File: src/rtl/seg7_pkg.sv
// Shared constants for the seven-segment scan decoder: glyph codes, special
// nibble codes and the output-stage state encoding.
package seg7_pkg;

  localparam logic [6:0] GLYPH_0 = 7'h7E;
  localparam logic [6:0] GLYPH_1 = 7'h30;
  localparam logic [6:0] GLYPH_2 = 7'h6D;
  localparam logic [6:0] GLYPH_3 = 7'h79;
  localparam logic [6:0] GLYPH_4 = 7'h33;
  localparam logic [6:0] GLYPH_5 = 7'h5B;
  localparam logic [6:0] GLYPH_6 = 7'h5F;
  localparam logic [6:0] GLYPH_7 = 7'h70;
  localparam logic [6:0] GLYPH_8 = 7'h7F;
  localparam logic [6:0] GLYPH_9 = 7'h7B;
  localparam logic [6:0] GLYPH_BLANK = 7'h00;

  // Alternate renderings some displays use for 6, 7 and 9
  localparam logic [6:0] GLYPH_ALT_6 = 7'h1F;
  localparam logic [6:0] GLYPH_ALT_7 = 7'h72;
  localparam logic [6:0] GLYPH_ALT_9 = 7'h73;

  localparam logic [3:0] BLANK_CODE = 4'hA;
  localparam logic [3:0] ERR_CODE   = 4'hF;

  typedef enum logic {
    EMPTY   = 1'b0,
    PRESENT = 1'b1
  } out_state_e;

endpackage

File: src/rtl/seg7_glyph_decode.sv
// Combinational seven-segment glyph to BCD nibble decoder.
// Define SEG7_ALT_GLYPH_EN to also accept the alternate 6/7/9 glyphs.
module seg7_glyph_decode
  import seg7_pkg::*;
(
  input  logic [6:0] glyph,
  output logic [3:0] nibble,
  output logic       err
);

  always_comb begin
    nibble = ERR_CODE;
    err    = 1'b1;
    case (glyph)
      GLYPH_0:     begin nibble = 4'd0;       err = 1'b0; end
      GLYPH_1:     begin nibble = 4'd1;       err = 1'b0; end
      GLYPH_2:     begin nibble = 4'd2;       err = 1'b0; end
      GLYPH_3:     begin nibble = 4'd3;       err = 1'b0; end
      GLYPH_4:     begin nibble = 4'd4;       err = 1'b0; end
      GLYPH_5:     begin nibble = 4'd5;       err = 1'b0; end
      GLYPH_6:     begin nibble = 4'd6;       err = 1'b0; end
      GLYPH_7:     begin nibble = 4'd7;       err = 1'b0; end
      GLYPH_8:     begin nibble = 4'd8;       err = 1'b0; end
      GLYPH_9:     begin nibble = 4'd9;       err = 1'b0; end
      GLYPH_BLANK: begin nibble = BLANK_CODE; err = 1'b0; end
`ifdef SEG7_ALT_GLYPH_EN
      GLYPH_ALT_6: begin nibble = 4'd6;       err = 1'b0; end
      GLYPH_ALT_7: begin nibble = 4'd7;       err = 1'b0; end
      GLYPH_ALT_9: begin nibble = 4'd9;       err = 1'b0; end
`endif
      default: begin
        nibble = ERR_CODE;
        err    = 1'b1;
      end
    endcase
  end

endmodule

File: src/rtl/seg7_scan_decoder.sv
// Decodes a multiplexed seven-segment scan into debounced BCD frames with a
// valid/ready output stage. Glyph set widens with SEG7_ALT_GLYPH_EN.
module seg7_scan_decoder
  import seg7_pkg::*;
#(
  parameter int NUM_DIGITS    = 4,
  parameter int STABLE_CYCLES = 3
) (
  input  logic                    clk,
  input  logic                    rst_n,
  input  logic [6:0]              seg_in,
  input  logic [NUM_DIGITS-1:0]   dig_sel,
  output logic [4*NUM_DIGITS-1:0] bcd_out,
  output logic [NUM_DIGITS-1:0]   digit_err,
  output logic                    frame_valid,
  input  logic                    frame_ready,
  output logic                    overrun
);

  localparam logic [3:0] STABLE_MAX = 4'(STABLE_CYCLES);

  logic [6:0]              seg_q, seg_d, seg_prev_q, seg_prev_d;
  logic [NUM_DIGITS-1:0]   sel_q, sel_d, sel_prev_q, sel_prev_d;
  logic [3:0]              cnt_q, cnt_d;
  logic [NUM_DIGITS-1:0]   mask_q, mask_d;
  logic [4*NUM_DIGITS-1:0] coll_bcd_q, coll_bcd_d;
  logic [NUM_DIGITS-1:0]   coll_err_q, coll_err_d;

  logic                    sel_onehot;
  logic                    capture;
  logic                    frame_done;
  logic [3:0]              glyph_nibble;
  logic                    glyph_err;

  out_state_e              state_q;
  logic [4*NUM_DIGITS-1:0] bcd_q;
  logic [NUM_DIGITS-1:0]   err_q;
  logic                    frame_valid_q;
  logic                    overrun_q;

  seg7_glyph_decode u_decode (
    .glyph  (seg_q),
    .nibble (glyph_nibble),
    .err    (glyph_err)
  );

  always_comb begin
    seg_d      = seg_in;
    sel_d      = dig_sel;
    seg_prev_d = seg_q;
    sel_prev_d = sel_q;

    sel_onehot = (sel_q != '0) && ((sel_q & (sel_q - NUM_DIGITS'(1))) == '0);

    if (!sel_onehot || (seg_q != seg_prev_q) || (sel_q != sel_prev_q)) begin
      cnt_d = '0;
    end else if (cnt_q < STABLE_MAX) begin
      cnt_d = cnt_q + 4'd1;
    end else begin
      cnt_d = cnt_q;
    end

    capture    = (cnt_q == STABLE_MAX - 4'd1) && (cnt_d == STABLE_MAX);
    frame_done = &mask_q;

    // A capture landing in the clearing cycle starts the next frame's mask
    mask_d     = frame_done ? '0 : mask_q;
    coll_bcd_d = coll_bcd_q;
    coll_err_d = coll_err_q;
    if (capture) begin
      mask_d = mask_d | sel_q;
      for (int i = 0; i < NUM_DIGITS; i++) begin
        if (sel_q[i]) begin
          coll_bcd_d[4*i +: 4] = glyph_nibble;
          coll_err_d[i]        = glyph_err;
        end
      end
    end
  end

  always_ff @(posedge clk) begin
    if (!rst_n) begin
      seg_q      <= '0;
      sel_q      <= '0;
      seg_prev_q <= '0;
      sel_prev_q <= '0;
      cnt_q      <= '0;
      mask_q     <= '0;
      coll_bcd_q <= '0;
      coll_err_q <= '0;
    end else begin
      seg_q      <= seg_d;
      sel_q      <= sel_d;
      seg_prev_q <= seg_prev_d;
      sel_prev_q <= sel_prev_d;
      cnt_q      <= cnt_d;
      mask_q     <= mask_d;
      coll_bcd_q <= coll_bcd_d;
      coll_err_q <= coll_err_d;
    end
  end

  // Output stage: a presented frame is frozen until accepted; later frames drop
  always_ff @(posedge clk) begin
    if (!rst_n) begin
      state_q       <= EMPTY;
      bcd_q         <= '0;
      err_q         <= '0;
      frame_valid_q <= 1'b0;
      overrun_q     <= 1'b0;
    end else begin
      case (state_q)
        EMPTY: begin
          if (frame_done) begin
            bcd_q         <= coll_bcd_q;
            err_q         <= coll_err_q;
            frame_valid_q <= 1'b1;
            state_q       <= PRESENT;
          end
        end
        PRESENT: begin
          if (frame_ready) begin
            if (frame_done) begin
              bcd_q         <= coll_bcd_q;
              err_q         <= coll_err_q;
              frame_valid_q <= 1'b1;
            end else begin
              frame_valid_q <= 1'b0;
              state_q       <= EMPTY;
            end
          end else if (frame_done) begin
            overrun_q <= 1'b1;
          end
        end
        default: begin
          frame_valid_q <= 1'b0;
          state_q       <= EMPTY;
        end
      endcase
    end
  end

  assign bcd_out     = bcd_q;
  assign digit_err   = err_q;
  assign frame_valid = frame_valid_q;
  assign overrun     = overrun_q;

endmodule

File: config.mk
export PLATFORM = asap7
export DESIGN_NAME = seg7_scan_decoder
export DESIGN_NICKNAME = d
export VERILOG_FILES = /design/src/rtl/seg7_pkg.sv /design/src/rtl/seg7_glyph_decode.sv /design/src/rtl/seg7_scan_decoder.sv
export SDC_FILE = /design/constraint.sdc
export NUM_CORES = 1
export LEC_CHECK = 0
export ABC_AREA = 1
export BUFFER_PORTS_ARGS = -buffer_cell BUFx2_ASAP7_75t_R
export CAP_MARGIN = 20
export CORE_UTILIZATION = 50
export CORNER = BC
export CTS_BUF_LIST = BUFx8_ASAP7_75t_R BUFx16f_ASAP7_75t_R
export CTS_CLUSTER_SIZE = 14
export DETAILED_ROUTE_END_ITERATION = 8
export MAX_ROUTING_LAYER = M5
export PLACE_DENSITY = 0.78
export REMOVE_ABC_BUFFERS = 1
export SLEW_MARGIN = 30
export SYNTH_ARGS = -nofsm -noshare
export SYNTH_HDL_FRONTEND = slang
export SYNTH_SLANG_ARGS = --single-unit
File: constraint.sdc
# times in ps, capacitances in fF
create_clock -name clk -period 253 [get_ports clk]
set_input_delay 25.3 -clock clk [delete_from_list [all_inputs] [get_ports clk]]
set_output_delay 25.3 -clock clk [all_outputs]
set_load 1 [all_outputs]
==> results of run 1 <==
==> kinds of logic after synthesis <==
group / share of synthesized area [%]
buffers and inverters: 8.73
xor gates and xnor gates: 3.29
and+or+nand+nor: 31.6
AOI/OAI and AO/OA: 17.3
DFF: 39.1
==> state kept, by name (all words and copies together), names as in the netlist, 7 cells and up <==
name,cells
coll_bcd_q,16
bcd_out,16
seg_prev_q,7
seg_prev_d,7
==> worst max-delay path by stage <==
stage | startpoint | end | slack, ps | cells past startpoint
after floorplan | sel_prev_d[3]$_SDFF_PN0_ | coll_bcd_q[0]$_SDFFE_PN0P_ | -15 | 8
after global placement | sel_prev_d[0]$_SDFF_PN0_ | coll_bcd_q[12]$_SDFFE_PN0P_ | 29 | 9
after detailed placement | sel_prev_d[0]$_SDFF_PN0_ | coll_bcd_q[12]$_SDFFE_PN0P_ | 25 | 10
after CTS | sel_prev_d[0]$_SDFF_PN0_ | coll_bcd_q[12]$_SDFFE_PN0P_ | 28 | 10
after global routing | seg_prev_d[1]$_SDFF_PN0_ | coll_bcd_q[2]$_SDFFE_PN0P_ | 18 | 10
final | sel_prev_d[0]$_SDFF_PN0_ | coll_bcd_q[12]$_SDFFE_PN0P_ | 28 | 9
==> per-stage QoR <==
step	cells	area, µm²	TNS, ps
detailed placement	508	57.7	0
global route	534	60.6	0
floorplan	386	51.9	-261
finish	534	60.6	0
global placement	508	57.7	0
CTS	534	60.6	0
==> metal layers <==
| layer | global-route usage (%) | vias up | share of wire, % | wire, µm |
|---|---|---|---|---|
| M6 | - | 0 | 0 | 0 |
| M4 | 2.24 | 26 | 5.7 | 46 |
| M5 | 2.40 | 0 | 3.0 | 24 |
| M7 | - | - | 0 | 0 |
| M1 | - | 1361 | - | - |
| M3 | 15.0 | 98 | 53 | 425 |
| M2 | 14.7 | 1678 | 38 | 305 |
==> power by group <==
part           internal (mW)  switching [mW]  leakage (nW)
Clock                  0.172           0.165          1.66
Combinational         0.0412          0.0529          22.7
Sequential             0.440          0.0120          12.0
==> final cells by class <==
type	count	area, µm²	share of cell area (%)
inverter	48	2.27	3.76
clock buffer	9	1.57	2.60
tap	76	2.22	3.66
timing repair buffer	57	4.37	7.22
multi-input combinational	265	28.4	46.9
sequential	73	21.3	35.2
clock inverter	6	0.437	0.722
==> critical path: stages (launching register included) <==
cell      delay (ps)
DFFHQNx1          64
NAND2x2           26
NAND2x1            9
NAND2x1           12
NOR2x1            13
NAND2x2           12
NOR2x2            22
NAND3x2           26
NOR2x1            18
NOR2x2             8
==> placed cells by master (no fill, tap or decap) <==
cell type | Yosys | routed
DFFHQNx1 | 73 | 73
NOR2x1 | 64 | 64
BUFx2 | 8 | 46
NAND2x1 | 44 | 44
INVx1 | 40 | 41
AOI21x1 | 26 | 26
OAI21x1 | 24 | 24
AO21x1 | 23 | 23
NOR2x2 | 14 | 14
AND2x2 | 14 | 14
BUFx3 | 4 | 10
XOR2x2 | 9 | 9
BUFx8 | 0 | 9
NAND2x2 | 8 | 8
INVx2 | 6 | 7
AND3x1 | 7 | 7
OR2x2 | 5 | 5
INVx3 | 1 | 4
NAND3x2 | 4 | 4
AND4x1 | 3 | 3
OAI22x1 | 3 | 3
AO22x1 | 3 | 3
OA21x2 | 3 | 3
OR4x1 | 2 | 2
XOR2x1 | 2 | 2
NOR3x1 | 2 | 2
INVx5 | 1 | 1
AO32x1 | 1 | 1
AOI211x1 | 1 | 1
AOI22x1 | 1 | 1
NAND3x1 | 1 | 1
OR3x1 | 1 | 1
INVx6 | 0 | 1
BUFx6f | 7 | 1
==> repair_timing <==
action | in CTS | in global routing
setup endpoints to repair | 0 | 0
hold buffers | 11 | 0
hold endpoints to repair | 11 | 0
==> key figures, run 1 <==
Synth
  – Avg Inst Size Synth: 0.134 µm²
  – Seq/Total Area, Yosys: 39.1%
  – Yosys top cell by area: DFFHQNx1
  – Main synth FF type: DFFHQNx1
  – Post-synth top cells: 73 x DFFHQNx1, 64 x NOR2x1, 44 x NAND2x1
  – Ys Warns: 1
  – Most frequent cell after synthesis: DFFHQNx1
  – Synth Cell Area: 54.4 µm²
  – Main area contributors after synthesis: DFFHQNx1 39%, NOR2x1 10%, NAND2x1 7.1%
  – Gate Count Post-Synth: 407
  – Ys async rst share: 0%
  – #FFs+latches synth: 73
  – Netlist cell types: 33
  – Post-synth top area share: 39.1%

Worst setup path
  – Data arrival, critical path: 256 ps
  – R2r endpoint: coll_bcd_q[12]$_SDFFE_PN0P_
  – Worst setup SP type: flop
  – R2r setup slk: 28 ps
  – Crit path kind: flop to flop
  – Critical Path Fanout Max: 6
  – Crit. End Element: flop
  – Reg2reg start: sel_prev_d[0]$_SDFF_PN0_
  – Required @ worst endpoint: 285 ps
  – R2R depth: 9

Finish
  – Share of cells above drive strength 1: 29.7%
  – N_diodes: 0
  – Layout area overhead: 11.3%
  – Final Util: 56.9%
  – FILL cells: 569
  – Net total in the final layout: 468

Clock network
  – Setup Fix Bufs, Post-CTS: 0
  – H-Tree Depth: 3
  – Worst skew pair latency: 41 ps
  – Clock root cell: BUFx8
  – Max clock buf depth: 2
  – Register clock-pin slew on the reported worst setup and hold paths: 13 ps
  – Total clock sinks: 73
  – Post-CTS Resized: 0
  – CTS tree: built
  – TritonCTS buffer count: 9

Floorplan
  – Core Area: 106 µm²
  – Initial Utilization: 51.2%
  – IO Pins: 36
  – Die W: 12.4 µm
  – Cell Rows: 38
  – Die area: 155 µm²
  – Die Height: 12.4 µm

Timing
  – Worst-margin pin slew: 108 ps
  – Final slew viol count: 0
  – Max Freq: 4450 MHz
  – Final min period: 225 ps
  – Final worst-path cycle share: 88.8%
  – Endpoints failing hold: 0
  – RSZ-0062 raised after global routing: no
  – Final Setup Violations: 0
  – Slew HR: 66.1%
  – Min Hold Slack: 6.93 ps
  – Setup ws final: 28.4 ps
  – Clk_skew: 3.01 ps

Place
  – Post-Place Worst Slack: 25.0 ps
  – Placed wire-length estimate: 631 µm
  – Port-buffer cells: 35
  – RePlAce Congestion: 0.590

Routing
  – Via density: 5.92
  – Initial DRC count: 102
  – Post-DRT Antenna Nets: 0
  – Vias: 3,163
  – Final wirelength: 801 µm
  – DRC: 0
  – DR pass1 iterations: 4
  – Avg WL per Cell: 1.50 µm

Global route
  – Global route total overflow: 0
  – Vias in the first global route: 3,226
  – GRT Total Usage: 9.22%
  – Pin count of the biggest net entering global routing: 38
  – First-pass GRT wire length: 1.41 mm

Status
  – Status: completed

Flow run
  – Max_cap viols: 0

Worst hold path
  – Endpoint, Worst Hold: seg_prev_d[2]$_SDFF_PN0_
  – Min-delay src: seg_in[2]
  – Hold Crit Class: input port to flop
  – Hold depth: 3

Power and ir drop
  – Pleak: 36.3 nW
  – Pwr Density: 14,600 mW/mm²
  – Power Total: 0.884 mW
  – Max IR drop VDD: 5.12 mV
No activity file was read; power rests on OpenSTA's default activity.
==> run 2: changes to the inputs <==
clock period = 290 ps   (was 253 ps; I/O delays follow)
==> key figures, run 2 (synthesized netlist as in run 1, its figures left out) <==
Worst setup path
  – Worst path cell trace: BUFx3 > AOI22x1 > NOR2x1 > NAND2x1 > NOR2x1 > NAND3x1 > BUFx3 > OAI21x1 > NAND2x1 > NOR2x2
  – Critical Path Fanout Max: 20
  – Crit path kind: flop to flop
  – Critical path's slowest cell: DFFHQNx1
  – Max stage delay on crit path: 60 ps
  – Worst setup SP type: flop
  – Data arrival, critical path: 266 ps
  – Crit path buf inv count: 2
  – Crit. End Element: flop
  – Cell family with most CP delay: buffers and inverters
  – Required @ worst endpoint: 329 ps

Routing
  – Final wirelength: 789 µm
  – Post-DRT Antenna Nets: 0
  – DRC: 0
  – Avg WL per Cell: 1.48 µm
  – Vias: 3,130
  – Via density: 5.88
  – Initial DRC count: 57
  – DR pass1 iterations: 3

Floorplan
  – Die area: 155 µm²
  – Cell Rows: 38
  – IO Pins: 36
  – Initial Utilization: 51.2%
  – Die W: 12.4 µm
  – Core Area: 106 µm²
  – Die Height: 12.4 µm

Timing
  – Endpoints failing hold: 0
  – Final Setup Violations: 0
  – Final slew viol count: 0
  – Final min period: 227 ps
  – Clk_skew: 2.20 ps
  – Slew HR: 50.9%
  – TNS Setup: 0 ps
  – RSZ-0062 raised after global routing: no
  – Final worst-path cycle share: 78.4%
  – Worst-margin pin slew: 157 ps
  – Max Freq: 4400 MHz

Clock network
  – Max clock buf depth: 2
  – TritonCTS buffer count: 9
  – CTS tree: built
  – Clock root cell: BUFx8
  – Post-CTS Resized: 0
  – Total clock sinks: 73
  – Setup Fix Bufs, Post-CTS: 0
  – Worst skew pair latency: 40 ps
  – H-Tree Depth: 3
  – Register clock-pin slew on the reported worst setup and hold paths: 13 ps

Global route
  – First-pass GRT wire length: 1.37 mm
  – Vias in the first global route: 3,071
  – Global route total overflow: 0
  – Pin count of the biggest net entering global routing: 37
  – GRT Total Usage: 9.00%

Power and ir drop
  – Pleak: 36.6 nW
  – Sequential Power Share: 46.1%
  – Clock power share: 44.3%
  – Comb power frac: 9.6%
  – Switching Power: 0.210 mW
  – Max IR drop VDD: 5.28 mV
  – Internal power: 0.645 mW
  – Pwr Density: 14,000 mW/mm²
  – Sw frac: 24.5%

Place
  – RePlAce Congestion: 0.575
  – Placed wire-length estimate: 616 µm
  – Dpl cells: 505
  – Port-buffer cells: 35

Finish
  – Commonest non-fill, non-tap cell in the layout: DFFHQNx1
  – Finished Layout Cells: 532
  – FILL cells: 534
  – N_diodes: 0
  – Share of cells above drive strength 1: 29.6%
  – Most frequent cells in the layout: 73 x DFFHQNx1, 64 x NOR2x1, 46 x BUFx2
  – Layout area overhead: 12.1%
  – Net total in the final layout: 465

Flow run
  – Max_cap viols: 0

Status
  – Status: completed

Worst hold path
  – Hold Crit Class: input port to flop
[run 2: layout make-up]
class | instances | area, µm² | area share, %
repair buffers | 54 | 4.11 | 6.74
clock buffers | 12 | 2.39 | 3.92
clock inverters | 4 | 0.335 | 0.550
multi-input cells | 265 | 28.4 | 46.5
well taps | 76 | 2.22 | 3.63
flip-flops and latches | 73 | 21.3 | 34.9
inverters | 48 | 2.27 | 3.73
[run 2: metal layers]
layer,up-vias,wire (µm),GRT usage [%]
M1,1355,-,-
M2,1660,328,14.7
M3,92,388,14.2
M4,23,46,2.11
M5,0,26,2.72
M6,0,0,-
M7,-,0,-
[run 2: timing repair]
item / in CTS / in global routing
setup endpoints to repair: 0 / 0
hold endpoints to repair: 10 / 1
hold buffers: 10 / 1
[run 2: stage by stage]
| step | setup WS (ps) | util (%) | power [mW] | hold slack, ps | instance area, µm² |
|---|---|---|---|---|---|
| finish | 62.7 | 57.3 | 0.855 | 11.4 | 61.0 |
| global route | 51.8 | 57.3 | 0.872 | 9.21 | 61.0 |
| CTS | 61.3 | 57.3 | 0.858 | 0.476 | 60.9 |
| detailed placement | 57.4 | 54.0 | 0.486 | 36.2 | 57.5 |
| global placement | 58.0 | 54.0 | 0.485 | 35.9 | 57.5 |
| floorplan | 21.7 | - | 0.470 | 29.0 | 51.9 |
[run 2: power by group through the flow]
stage / Combinational, mW / Clock, mW / Sequential [mW]
after floorplan: 0.0620 / 0 / 0.408
after global placement: 0.0791 / 0 / 0.406
after detailed placement: 0.0797 / 0 / 0.406
after CTS: 0.0827 / 0.381 / 0.394
after global routing: 0.0860 / 0.391 / 0.394
final: 0.0823 / 0.379 / 0.394
[run 2: worst paths after layout]
check                           start                           to  slack (ps)  cells past startpoint
max          sel_prev_d[1]$_SDFF_PN0_  coll_bcd_q[14]$_SDFFE_PN0P_          63                     10
min                         seg_in[3]     seg_prev_d[3]$_SDFF_PN0_          11                      3
max reg2reg  sel_prev_d[1]$_SDFF_PN0_  coll_bcd_q[14]$_SDFFE_PN0P_          63                     10
min reg2reg   bcd_out[1]$_SDFFE_PN0P_      bcd_out[1]$_SDFFE_PN0P_          36                      1
[run 2: worst register-to-register path: stages (launching register included)]
cell,delay (ps)
DFFHQNx1,60
BUFx3,32
AOI22x1,15
NOR2x1,11
NAND2x1,10
NOR2x1,10
NAND3x1,10
BUFx3,37
OAI21x1,18
NAND2x1,15
NOR2x2,9
